### config.mk
export PLATFORM = ihp-sg13g2
export DESIGN_NAME = delay_controller
export DESIGN_NICKNAME = d
export VERILOG_FILES = /design/src/rtl/delay_controller.sv
export SDC_FILE = /design/constraint.sdc
export NUM_CORES = 1
export LEC_CHECK = 0
export BUFFER_PORTS_ARGS = -buffer_cell sg13g2_buf_2
export CAP_MARGIN = 5
export CORE_ASPECT_RATIO = 0.8
export CORE_MARGIN = 18
export CORE_UTILIZATION = 30
export CTS_CLUSTER_SIZE = 8
export DETAILED_ROUTE_END_ITERATION = 10
export SLEW_MARGIN = 10
export SYNTH_ARGS = -nofsm -noshare
export SYNTH_HDL_FRONTEND = slang
export SYNTH_SLANG_ARGS = --single-unit
### constraint.sdc
create_clock -name clk -period 4.55 [get_ports clk]
set_input_delay 0 -clock clk [delete_from_list [all_inputs] [get_ports clk]]
set_output_delay 0 -clock clk [all_outputs]
set_load 0.05 [all_outputs]
### src/rtl/delay_controller.sv
// delay_controller: measures launch-to-capture delay of an external path over NUM_RUNS runs using a free-running datapath counter
module delay_controller #(
    parameter int NUM_RUNS    = 8,
    parameter int TIMEOUT_CYC = 1024
) (
    input  logic        clk,
    input  logic        rst,
    input  logic        start,
    input  logic [31:0] result,
    input  logic        pathResult,
    output logic        ld,
    output logic        pathInput,
    output logic        busy,
    output logic        done,
    output logic        timeout,
    output logic [31:0] last_delay,
    output logic [39:0] delay_sum,
    output logic [7:0]  run_count
);
    typedef enum logic [2:0] {IDLE, ARM, LAUNCH, WAIT, RECORD, DONE} state_t;
    state_t      r_state, w_state;
    logic        r_sync1, r_sync2, r_ref, r_ld, r_pi, r_busy, r_done, r_timeout;
    logic [1:0]  r_arm_cnt;
    logic [15:0] r_wait_cnt;
    logic [31:0] r_start_cnt, r_end_cnt, r_last, w_delta;
    logic [39:0] r_sum;
    logic [7:0]  r_run_count, w_runs;
    logic        w_hit, w_tmo;
    assign ld         = r_ld;
    assign pathInput  = r_pi;
    assign busy       = r_busy;
    assign done       = r_done;
    assign timeout    = r_timeout;
    assign last_delay = r_last;
    assign delay_sum  = r_sum;
    assign run_count  = r_run_count;
    always_comb begin
        w_state = r_state;
        w_hit   = r_sync2 != r_ref;
        w_tmo   = r_wait_cnt == 16'(TIMEOUT_CYC - 1);
        w_delta = r_end_cnt - r_start_cnt;
        w_runs  = r_run_count + 8'd1;
        case (r_state)
            IDLE:    w_state = start ? ARM : IDLE;
            ARM:     w_state = (r_arm_cnt == 2'd3) ? LAUNCH : ARM;
            LAUNCH:  w_state = WAIT;
            WAIT:    w_state = w_hit ? RECORD : (w_tmo ? DONE : WAIT);
            RECORD:  w_state = (w_runs == 8'(NUM_RUNS)) ? DONE : ARM;
            DONE:    w_state = IDLE;
            default: w_state = IDLE;
        endcase
    end
    always_ff @(posedge clk) begin
        if (rst) begin
            r_state     <= IDLE;
            r_sync1     <= 1'b0;
            r_sync2     <= 1'b0;
            r_ref       <= 1'b0;
            r_ld        <= 1'b0;
            r_pi        <= 1'b0;
            r_busy      <= 1'b0;
            r_done      <= 1'b0;
            r_timeout   <= 1'b0;
            r_arm_cnt   <= 2'd0;
            r_wait_cnt  <= 16'd0;
            r_start_cnt <= 32'd0;
            r_end_cnt   <= 32'd0;
            r_last      <= 32'd0;
            r_sum       <= 40'd0;
            r_run_count <= 8'd0;
        end else begin
            r_state    <= w_state;
            r_sync1    <= pathResult;
            r_sync2    <= r_sync1;
            r_ld       <= w_state inside {ARM, LAUNCH, WAIT, RECORD};
            r_busy     <= w_state != IDLE;
            r_done     <= w_state == DONE;
            r_arm_cnt  <= (r_state == ARM) ? r_arm_cnt + 2'd1 : 2'd0;
            r_wait_cnt <= (r_state == WAIT) ? r_wait_cnt + 16'd1 : 16'd0;
            if (r_state == IDLE && start) begin
                r_sum       <= 40'd0;
                r_run_count <= 8'd0;
                r_timeout   <= 1'b0;
            end
            if (r_state == ARM && r_arm_cnt == 2'd3)
                r_ref <= r_sync2;
            if (r_state == LAUNCH) begin
                r_pi        <= ~r_pi;
                r_start_cnt <= result;
            end
            if (r_state == WAIT && w_hit)
                r_end_cnt <= result;
            // detection has priority over a coincident timeout
            if (r_state == WAIT && !w_hit && w_tmo) begin
                r_timeout <= 1'b1;
                r_last    <= 32'hFFFF_FFFF;
            end
            if (r_state == RECORD) begin
                r_last      <= w_delta;
                r_sum       <= r_sum + {8'd0, w_delta};
                r_run_count <= w_runs;
            end
        end
    end
endmodule

==> Word level (Yosys, flattened, before mapping) <==
Cells that the tools add are included.
W data, S select, Z words.
{ "totals": {"register_bits": 173, "inputBits": 36, "out_inout_bits": 85, "elab_cells": 65} }
{ "classes": {"addsub": 5, "eq_ne": 13, "muxes": 14, "n_bitwise": 3, "n_reduce_logical": 14} }
{ "op_table": {"columns": ["op", "n"], "rows": [
  ["$mux W40", 2],
  ["$mux W32", 2],
  ["$add A40 B32 Y40", 1],
  ["$sub A32 B32 Y32", 1],
  ["$add A16 B1 Y16 const B", 1],
  ["$eq A16 B10 Y1 const B", 1],
  ["$mux W8", 2],
  ["$pmux W3 S5", 1],
  ["$eq A3 B2 Y1 const B", 4],
  ["$eq A3 B3 Y1 const B", 3],
  ["$mux W3", 3],
  ["$add A8 B1 Y8 const B", 1],
  ["$eq A8 B4 Y1 const B", 1],
  ["$eq A3 B1 Y1 const B", 2],
  ["$reduce_bool A2 Y1", 3],
  ["$logic_and A1 B1 Y1", 5],
  ["$reduce_bool A4 Y1", 1],
  ["$reduce_or A2 Y1", 2],
  ["$logic_not A3 Y1", 1],
  ["$mux W1", 3],
  ["$not A1 Y1", 3],
  ["$reduce_bool A3 Y1", 1],
  ["$add A2 B1 Y2 const B", 1],
  ["$eq A2 B2 Y1 const B", 1],
  ["3 further kinds", 3]
]} }

==> Logic depth before layout (Yosys ltp) <==
Gate-level depths: netlist (run 1).
{ "depth": {"ltp_word": 6, "depth_mapped": 26, "ltp_nobuf": 18} }

==> Least setup slack after synthesis (run 1) <==
Ideal clock, no wire load.
{ "synth_path": {"path_type": "register to register", "start": "register r_sum[0] (netlist: delay_sum[0])", "end": "register r_sum[34] (netlist: delay_sum[34])", "setup_time_ns": 0.118, "t_arrival_ns": 3.189, "t_required_ns": 4.432, "path_slack_ns": 1.242, "path_stages_with_launch": 24, "n_path_buf": 5, "period_less_slack_ns": 3.308, "cell_sequence": "dfrbpq_1 -> buf_1 -> and2_1 -> nand3_1 -> nand4_1 -> o21ai_1 -> a22oi_1 -> and2_1 -> a221oi_1 -> buf_1 -> o21ai_1 -> a21oi_2 -> a221oi_1 -> o21ai_1 -> a221oi_1 -> a221oi_1 -> or4_1 -> buf_4 -> o21ai_1 -> buf_4 -> and2_2 -> buf_8 -> nand4_1 -> mux2_1"} }
{ "synth_via": {"elab_chain_len": 2} }
{ "synth_lines": {"columns": ["item", "line", "rtl"], "rows": [
  ["from (decl)", "26", "logic [39:0] r_sum;"],
  ["from (signal assigned)", "100", "r_sum <= r_sum + {8'd0, w_delta};"],
  ["$add A40 B32 Y40", "100", null],
  ["$mux W40", "98", "if (r_state == RECORD) begin"]
]} }
Every way passes these cells.
A chain may end at the register's enable or synchronous reset.

==> Final worst setup path (run 1) <==
{ "layout_path": {"start": "register r_start_cnt[4]", "end": "register r_sum[34] (netlist: delay_sum[34])"} }
{ "layout_via": {"elab_chain_len": 3} }
{ "layout_lines": {"columns": ["item", "line", "rtl"], "rows": [
  ["from (decl)", "25", "logic [31:0] r_start_cnt, r_end_cnt, r_last, w_delta;"],
  ["from (signal assigned)", "89", "r_start_cnt <= result;"],
  ["$sub A32 B32 Y32", "41", "w_delta = r_end_cnt - r_start_cnt;"],
  ["$add A40 B32 Y40", "100", null],
  ["$mux W40", "98", null]
]} }
Every way passes these cells.

==> reports/results.tsv, run 1 <==
stage	metric	value	unit
critical_path	CP max FO	8	
final_layout	Core Util, Final	37.1	%
critical_path	Critical path origin	r_start_cnt[4]$_SDFFE_PP0P_	
global_routing	first-pass GRT wire length	75500	um
final_layout	P&R area growth vs syn	22.6	%
critical_path	cell family with the largest share of critical-path delay	compound AO/OA/AOI/OAI gates	
placement	PortBufs	120	
sta	Slew HR	83.1	%
cts	clock root buffer	buf_16	
final_layout	Final Net Count	1951	
min_path	hold endpoint	r_sync1$_SDFF_PP0_	
power	Switching Fraction	16.2	%
placement	DP Area	0.0234	sq mm
detailed_routing	DR vias/cell	5.91	
sta	max-fanout violation count	1	
yosys	Syn Area/Cell	13.8	sq um
yosys	most frequent cells after synthesis	nand2_1 (215), nor2_1 (185), dfrbpq_1 (173), a21oi_1 (130)	
yosys	Synth area leaders	dfrbpq_1 (39%), nand2_1 (7.3%), nor2_1 (6.2%)	
detailed_routing	drt total wl	48900	um
placement	DPL Wire Length	39000	um
power	Internal	3690	uW
sta	clock skew	5.08	ps
die	Initial Util	30.2	%
critical_path	crit path max-delay cell type	or4_1	
critical_path	FF-to-FF End	delay_sum[34]$_SDFFE_PP0P_	
die	I/O pins	121	
sta	Final setup viols	0	
outcome	status	finished with violations	
sta	max-slew violations	0	
placement	GPL Wtd Cong	0.516	
yosys	top cell type's share of synthesized area	39.4	%
sta	Max Freq	245	MHz
final_layout	antenna diode count	0	
critical_path	crit path launch type	flop	
yosys	synthesized area	0.0215	sq mm
sta	Fin. Hold Viols	0	
critical_path	CP Cell Sequence	buf_1, nor2b_1, nor4_2, nand2b_2, buf_1, a221oi_1, and3_1, nand4_1, o21ai_1, a21oi_2, a221oi_1, o21ai_1, a221oi_1, a221oi_1, or4_1, o21ai_1, and2_2, nand4_1, mux2_1	
critical_path	CP most frequent cell	a221oi_1	
outcome	failing checks	max-fanout violations	
critical_path	crit path capture type	flop	
sta	Min Hold Slack	227	ps
final_layout	Final Instance Area	0.0264	sq mm
min_path	Worst Hold Depth	3	
power	VDD IR max	6.11	mV
sta	Period Utilization, post-route	89.7	%
power	Clk pwr share	49.6	%
die	die area	0.0923	sq mm
yosys	count leader, synth	nand2_1	
min_path	worst min path class	in -> reg	
critical_path	Largest stage delay, worst path	330	ps
power	Power Density	167	mW/mm^2
cts	clock latency on the worst-skew pair	300	ps
global_routing	vias in the first global route	11457	
critical_path	R2R Path Start	r_start_cnt[4]$_SDFFE_PP0P_	
yosys	YS warnings	1	
critical_path	critical path required time	4730	ps
cts	htree depth	5	
yosys	Netlist cell types	37	
cts	Clock transition at path regs	20	ps
detailed_routing	DRC	0	
global_routing	initial antenna violation count	0	
final_layout	fraction of layout cells with a size suffix above 1	9.55	%
sta	setup TNS	0	ps
critical_path	Critical Path AT	4260	ps
global_routing	largest net degree at the start of global routing	17	
global_routing	grt ovf	0	
critical_path	CP Buf/Inv Count	2	
die	die width	335	um
flow_run	count of max-cap constraint violations	0	
cts	TritonCTS buffer count	49	
critical_path	reg2reg setup slack	470	ps
power	Reg power frac	46.9	%
sta	min Tclk post-route	4080	ps
detailed_routing	Routed Antenna Nets	0	
detailed_routing	DR pass1 iterations	5	
power	logic gate share of total power	3.4	%
cts	CTS tree	done	
yosys	most common flop cell mapped by yosys	dfrbpq_1	
cts	clock sinks	173	
cts	Max Root-Sink Buffers	3	
critical_path	R2R depth	19	
global_routing	GRT Overall Usage	6.88	%
sta	Slew @ Worst Pin	424	ps
detailed_routing	Initial DRC Count	539	
sta	RSZ-0062 raised after global routing	false	
yosys	Cells after Synth	1562	
min_path	HP Start	pathResult	
yosys	largest area contributor in the netlist	dfrbpq_1	
yosys	sequential cell area fraction in the yosys report	39.4	%
die	n_taps	0	
detailed_routing	DR vias	11378	
die	Core ar.	0.0711	sq mm
detailed_routing	routed len/inst	25.4	um
die	Row Count	63	
die	Die Ht	275	um
critical_path	Setup CP Type	reg -> reg	
power	P_sw	712	uW
power	total power	4410	uW
power	Leak Pwr	2.94	uW
yosys	number of synthesized register bits	173	
[per-layer routing]
metal,wire length (um),global-route usage (%),vias up,part of all wire [%]
Metal5,17,0,-,0.035
Metal2,24500,15.7,5114,50
Metal1,-,-,6004,-
Metal4,1180,0,4,2.4
Metal3,23200,12.1,256,47
[sequential cells by signal, indices dropped and copies added (netlist names)]
name	count
pathInput	1
done	1
r_end_cnt	32
busy	1
last_delay	32
r_state	3
run_count	8
r_sync1	1
r_ref	1
r_sync2	1
r_wait_cnt	16
r_arm_cnt	2
timeout	1
delay_sum	40
r_start_cnt	32
ld	1
[tightest hold or removal path, stage by stage]
cell and delay [ps]:
buf_2 50, nor2b_1 60, dlygate4sd3_1 360
[cell families (layout without fill, tap and decap cells)]
| logic type | Yosys count | count (layout) | synth area share (%) |
|---|---|---|---|
| compound gates | 349 | 349 | 16.9 |
| xor+xnor | 97 | 97 | 6.55 |
| buf+inv | 179 | 371 | 6.45 |
| flops | 173 | 173 | 39.4 |
| mux | 9 | 9 | 0.760 |
| other cells | 1 | 173 | 0.0338 |
| simple gates | 754 | 754 | 29.9 |
[per-stage QoR]
step	worst slack (ps)	cells
2_1_floorplan	1240	1734
3_3_place_gp	585	1825
3_5_place_dp	459	1825
4_1_cts	450	1922
5_1_grt	23.8	1926
6_report	467	1926
[how the worst max path moves through the flow]
stage	end	slack, ps	cells after the start
after floorplan	delay_sum[34]$_SDFFE_PP0P_	1240	23
after global placement	delay_sum[34]$_SDFFE_PP0P_	590	19
after detailed placement	delay_sum[34]$_SDFFE_PP0P_	460	19
after CTS	delay_sum[34]$_SDFFE_PP0P_	450	19
after global routing	delay_sum[36]$_SDFFE_PP0P_	20	19
final	delay_sum[34]$_SDFFE_PP0P_	470	19
[layout make-up]
type                            count  area, sq um
Clock inverter                     13         70.8
Multi-Input combinational cell   1209        11600
Clock buffer                       49         2220
Fill cell                        4541        44700
Timing Repair Buffer              258         2430
Tie cell                          173         1260
Inverter                           51          278
Sequential cell                   173         8480
[power groups by stage]
stage / sequential (uW) / clock [uW] / combinational [uW]
global placement: 2080 / 0 / 126
CTS: 2070 / 2210 / 148
finish: 2070 / 2190 / 151
floorplan: 2090 / 0 / 86.7
detailed placement: 2080 / 0 / 128
global route: 2070 / 2290 / 168
[cells in the final DEF (no fill, tap or decap), drive strengths merged, types with 37 or more instances in the layout]
cell type / netlist / routed
a21oi: 133 / 133
a221oi: 57 / 57
and2: 40 / 40
buf: 128 / 272
dfrbpq: 173 / 173
inv: 51 / 64
nand2: 216 / 216
nand2b: 55 / 55
nand3: 45 / 45
nor2: 186 / 186
nor2b: 53 / 53
nor3: 52 / 52
o21ai: 102 / 102
tiehi: 1 / 173
xnor2: 60 / 60
xor2: 37 / 37
[what timing repair did]
item / in CTS / in global routing
setup buffers: 0 / 4
gates resized for setup: 0 / 0
hold buffers: 35 / 0
endpoints found under the setup margin: 0 / 1
endpoints found under the hold margin: 67 / 0
Note: power is estimated with default switching activity, not from simulation.
==> run 2: changes to the inputs <==
CELL_PAD_IN_SITES_DETAIL_PLACEMENT = 0   (was default)
CELL_PAD_IN_SITES_GLOBAL_PLACEMENT = 2   (was default)
PLACE_DENSITY_LB_ADDON = 0.1   (was default)
==> reports/results.tsv, run 2 (synthesis results as in run 1) <==
stage	metric	value	unit	change
critical_path	crit path capture type	flop		
critical_path	crit path launch type	flop		
final_layout	FF/Latch Area	0.00848	sq mm	unchanged
die	Initial Util	30.2	%	unchanged
min_path	worst min path class	in -> reg		
power	VDD IR max	2.65	mV	-57%
sta	post-route setup slack	474	ps	+6.65 ps
global_routing	grt ovf	0		unchanged
sta	max-fanout violation count	1		unchanged
outcome	status	finished with violations		
sta	max-slew violations	0		unchanged
global_routing	first-pass GRT wire length	78100	um	+3.4%
power	Power Density	167	mW/mm^2	about the same
die	I/O pins	121		unchanged
global_routing	largest net degree at the start of global routing	17		unchanged
detailed_routing	DRC	0		unchanged
final_layout	footprint of the multi-input gates	0.0116	sq mm	unchanged
sta	clock skew	5.97	ps	+0.890 ps
sta	Fin. Hold Viols	0		unchanged
detailed_routing	DR pass1 iterations	4		-1
cts	clock latency on the worst-skew pair	300	ps	about the same
die	die area	0.0923	sq mm	unchanged
sta	Period Utilization, post-route	89.6	%	-0.15 points
final_layout	Final Net Count	1956		+0.26%
cts	CTS tree	done		
critical_path	Setup CP Type	reg -> reg		
global_routing	initial antenna violation count	0		unchanged
final_layout	most common cell after layout, fill and taps aside	nand2_1		
die	n_taps	0		unchanged
flow_run	count of max-cap constraint violations	0		unchanged
placement	dpl ws	211	ps	-248 ps
die	Die Ht	275	um	unchanged
die	Core ar.	0.0711	sq mm	unchanged
final_layout	commonest cells after routing, fill and taps aside	nand2_1 (215), nor2_1 (185), dfrbpq_1 (173), tiehi (173), a21oi_1 (130)		
detailed_routing	DR vias	11270		-0.95%
placement	PortBufs	120		unchanged
die	Row Count	63		unchanged
final_layout	Largest register FFs	40		unchanged
cts	clock root buffer	buf_16		
detailed_routing	Initial DRC Count	391		-27%
cts	TritonCTS buffer count	49		unchanged
critical_path	critical path required time	4730	ps	about the same
sta	RSZ-0062 raised after global routing	false		
cts	clock sinks	173		unchanged
sta	Max Freq	245	MHz	+0.16%
power	Leak Pwr	2.90	uW	-1.2%
detailed_routing	Routed Antenna Nets	0		unchanged
sta	Slew @ Worst Pin	477	ps	+52.4 ps
placement	GPL Wtd Cong	0.470		-8.9%
outcome	failing checks	max-fanout violations		
cts	htree depth	5		unchanged
final_layout	antenna diode count	0		unchanged
sta	min Tclk post-route	4080	ps	-6.65 ps
global_routing	vias in the first global route	11539		+0.72%
sta	setup TNS	0	ps	unchanged
sta	Slew HR	81.0	%	-2.1 points
detailed_routing	DR vias/cell	5.84		-1.2%
critical_path	Critical Path AT	4260	ps	about the same
final_layout	Fillers	4694		+3.4%
final_layout	fraction of layout cells with a size suffix above 1	9.63	%	+0.079 points
cts	Clock transition at path regs	20	ps	about the same
detailed_routing	routed len/inst	26.4	um	+4.0%
sta	Final setup viols	0		unchanged
final_layout	P&R area growth vs syn	22.7	%	
global_routing	GRT Overall Usage	7.22	%	+0.35 points
detailed_routing	drt total wl	51000	um	+4.3%
cts	Max Root-Sink Buffers	3		unchanged
placement	DPL Wire Length	40900	um	+4.7%
critical_path	CP max FO	6		-2
die	die width	335	um	unchanged
[run 2: cell types whose count changed in the layout (fill, tap and decap cells not counted)]
cell,previous run,this run
buf_1,101,104
buf_2,121,123
buf_4,0,1
buf_8,1,0
[run 2: routing by layer]
layer | global-route usage, % | up-vias | routed length, um
Metal1 | - | 6029 | -
Metal2 | 15.6 | 5114 | 24700
Metal3 | 13.4 | 125 | 25500
Metal4 | 0 | 2 | 730
Metal5 | 0 | - | 3
[run 2: where the power goes]
part,switching [uW],internal (uW)
clock network,620,1570
logic,94.4,57.7
registers,2.14,2070
[run 2: cell type report]
class / count / share of cell area [%]
Clock inverter: 13 / 0.268
Tie cell: 173 / 4.76
Timing Repair Buffer: 263 / 9.31
Inverter: 51 / 1.05
Clock buffer: 49 / 8.42
Multi-Input combinational cell: 1209 / 44.1
Sequential cell: 173 / 32.1
[run 2: worst paths after layout]
kind         depth (start not counted)  slack (ps)                   startpoint                          to
min reg2reg                          1         280           r_sync1$_SDFF_PP0_          r_sync2$_SDFF_PP0_
max                                 20         470  r_start_cnt[4]$_SDFFE_PP0P_  delay_sum[34]$_SDFFE_PP0P_
min                                  3         240                   pathResult          r_sync1$_SDFF_PP0_
max reg2reg                         20         470  r_start_cnt[4]$_SDFFE_PP0P_  delay_sum[34]$_SDFFE_PP0P_
[run 2: worst max-delay path: stages, from the launching register on]
cell and delay [ps]:
dfrbpq_1 200, buf_1 140, nor2b_1 120, nor4_2 180, nand2b_2 130, a21o_1 180, a221oi_1 410, xnor2_1 190
buf_1 160, or2_1 110, and2_1 100, a22oi_1 80, a221oi_1 320, o21ai_1 190, a221oi_1 260, a221oi_1 150
or4_1 330, o21ai_1 200, and2_2 190, nand4_1 140, mux2_1 160
[run 2: stage by stage]
step	cells	cell area (sq um)	total power, uW	hold slack [ps]	util [%]
6_report	1931	26400	4410	238	37.1
4_1_cts	1926	26300	4450	196	37.1
3_5_place_dp	1829	23500	2220	157	33.0
5_1_grt	1931	26400	4540	197	37.1
2_1_floorplan	1734	22700	2170	90.1	-
3_3_place_gp	1829	23500	2220	157	33.0
[run 2: timing repair]
item                       4_1_cts  5_1_grt
hold endpoints to repair        75        0
setup buffers                    0        5
gates resized for setup          0        0
hold buffers                    35        0
setup endpoints to repair        0        8
==> run 3: changes to the inputs <==
CORE_ASPECT_RATIO = default   (was 0.8)
==> reports/results.tsv, run 3 (synthesis results as in run 1) <==
stage	metric	value	unit	change
outcome	status	finished with violations		
outcome	failing checks	max-fanout violations		
global_routing	largest net degree at the start of global routing	17		unchanged
final_layout	Core Util, Final	36.3	%	-0.81 points
detailed_routing	DR vias	11209		-0.54%
global_routing	first-pass GRT wire length	79200	um	+1.4%
cts	clock root buffer	buf_8		
die	Row Count	70		+11%
die	Core ar.	0.0707	sq mm	-0.50%
die	die width	304	um	-9.4%
cts	Max Root-Sink Buffers	3		unchanged
sta	Slew @ Worst Pin	507	ps	+30.1 ps
detailed_routing	Initial DRC Count	473		+21%
placement	PortBufs	120		unchanged
sta	min Tclk post-route	4140	ps	+63.9 ps
cts	clock sinks	173		unchanged
global_routing	GRT Overall Usage	7.32	%	+0.10 points
critical_path	Critical Path AT	4400	ps	+140 ps
critical_path	critical path required time	4820	ps	+90 ps
placement	DP Area	0.0235	sq mm	about the same
power	total power	3810	uW	-14%
final_layout	Final Instance Area	0.0257	sq mm	-2.7%
detailed_routing	DRC	0		unchanged
detailed_routing	DR pass1 iterations	4		unchanged
detailed_routing	DR vias/cell	5.80		-0.54%
final_layout	most common cell after layout, fill and taps aside	nand2_1		
cts	Clock transition at path regs	30	ps	about the same
critical_path	crit path capture type	flop		
cts	clock latency on the worst-skew pair	390	ps	+90 ps
sta	clock skew	7.93	ps	+1.96 ps
die	n_taps	0		unchanged
min_path	Worst Hold Depth	4		+1
critical_path	crit path launch type	flop		
sta	Final setup viols	0		unchanged
sta	Slew HR	79.8	%	-1.2 points
min_path	worst min path class	in -> reg		
global_routing	vias in the first global route	11528		-0.095%
final_layout	fraction of layout cells with a size suffix above 1	9.53	%	-0.10 points
die	die area	0.0922	sq mm	-0.13%
cts	htree depth	5		unchanged
flow_run	count of max-cap constraint violations	0		unchanged
final_layout	Final Net Count	1956		unchanged
final_layout	Largest register FFs	40		unchanged
placement	placed cell count	1829		unchanged
power	Leak Pwr	2.91	uW	about the same
sta	max-fanout violation count	1		unchanged
power	VDD IR max	4.96	mV	+87%
die	Initial Util	30.4	%	+0.15 points
critical_path	Setup CP Type	reg -> reg		
critical_path	R2R depth	19		-5.0%
placement	GPL Wtd Cong	0.487		+3.6%
final_layout	P&R area growth vs syn	19.5	%	
final_layout	commonest cells after routing, fill and taps aside	nand2_1 (215), nor2_1 (185), dfrbpq_1 (173), tiehi (173), a21oi_1 (130)		
final_layout	antenna diode count	0		unchanged
sta	max-slew violations	0		unchanged
detailed_routing	drt total wl	51700	um	+1.4%
final_layout	Non-Filler Instances	1931		unchanged
die	Die Ht	304	um	+10%
critical_path	CP max FO	8		+2
placement	DPL Wire Length	40900	um	+0.18%
sta	Max Freq	242	MHz	-1.5%
sta	Fin. Hold Viols	0		unchanged
global_routing	grt ovf	0		unchanged
detailed_routing	routed len/inst	26.8	um	+1.4%
cts	TritonCTS buffer count	49		unchanged
cts	CTS tree	done		
detailed_routing	Routed Antenna Nets	0		unchanged
power	Power Density	148	mW/mm^2	-11%
sta	Period Utilization, post-route	91.0	%	+1.4 points
global_routing	initial antenna violation count	0		unchanged
die	I/O pins	121		unchanged
-- run 3: cell count changes in the layout (fill, tap and decap cells not counted), sizes merged --
cell | previous run | this run
dlygate4sd3 | 35 | 37
buf | 277 | 275
-- run 3: final cells by class --
cell class / instances / area [sq um]
Fill cell: 4713 / 45100
Multi-Input combinational cell: 1209 / 11600
Sequential cell: 173 / 8480
Timing Repair Buffer: 263 / 2460
Clock buffer: 49 / 1500
Tie cell: 173 / 1260
Inverter: 51 / 278
Clock inverter: 13 / 70.8
-- run 3: metrics by stage --
stage | TNS [ps] | hold slack, ps | setup slack (ps)
after floorplan | 0 | 90.1 | 1240
after global placement | 0 | 174 | 460
after detailed placement | 0 | 176 | 334
after CTS | 0 | 118 | 314
after global routing | -9.77 | 112 | -9.04
final | 0 | 166 | 410
-- run 3: path summary, 6_finish.rpt --
check                                            startpoint                          to  slack [ps]
worst max-delay path            r_start_cnt[0]$_SDFFE_PP0P_  delay_sum[34]$_SDFFE_PP0P_         410
worst min-delay path                             result[18]  r_end_cnt[18]$_SDFFE_PP0P_         170
worst max register to register  r_start_cnt[0]$_SDFFE_PP0P_  delay_sum[34]$_SDFFE_PP0P_         410
worst min register to register           r_sync1$_SDFF_PP0_          r_sync2$_SDFF_PP0_         270
-- run 3: worst max-delay path, cell delays in order (launching register included) --
cell and delay [ps]:
dfrbpq_1 210, nor2b_2 120, a221oi_1 230, buf_1 220, nor2b_2 90, o21ai_1 280
a221oi_1 240, nor2b_2 180, a21o_1 170, mux2_1 190, and3_1 100, nor4_1 220
o21ai_1 160, a221oi_1 280, a221oi_1 150, or4_1 320, o21ai_1 320, and2_2 230
nand4_1 150, mux2_1 160
-- run 3: power by group --
group	switching (uW)	internal [uW]	total [uW]
clock network	540	1050	1600
registers	2.21	2060	2070
logic	94.2	57.6	152
total	636	3170	3810
-- run 3: layer usage --
metal   global-route usage (%)  routed length (um)  vias to the layer above
Metal1                       -                   -                     6024
Metal2                    17.8               28200                     5076
Metal3                    12.0               23000                      107
Metal4                       0                 418                        2
Metal5                       0                  14                        -
-- run 3: what timing repair did --
action	4_1_cts	5_1_grt
hold buffers	37	0
setup buffers	0	3
endpoints found under the setup margin	0	4
gates resized for setup	0	1
hold endpoints to repair	77	0
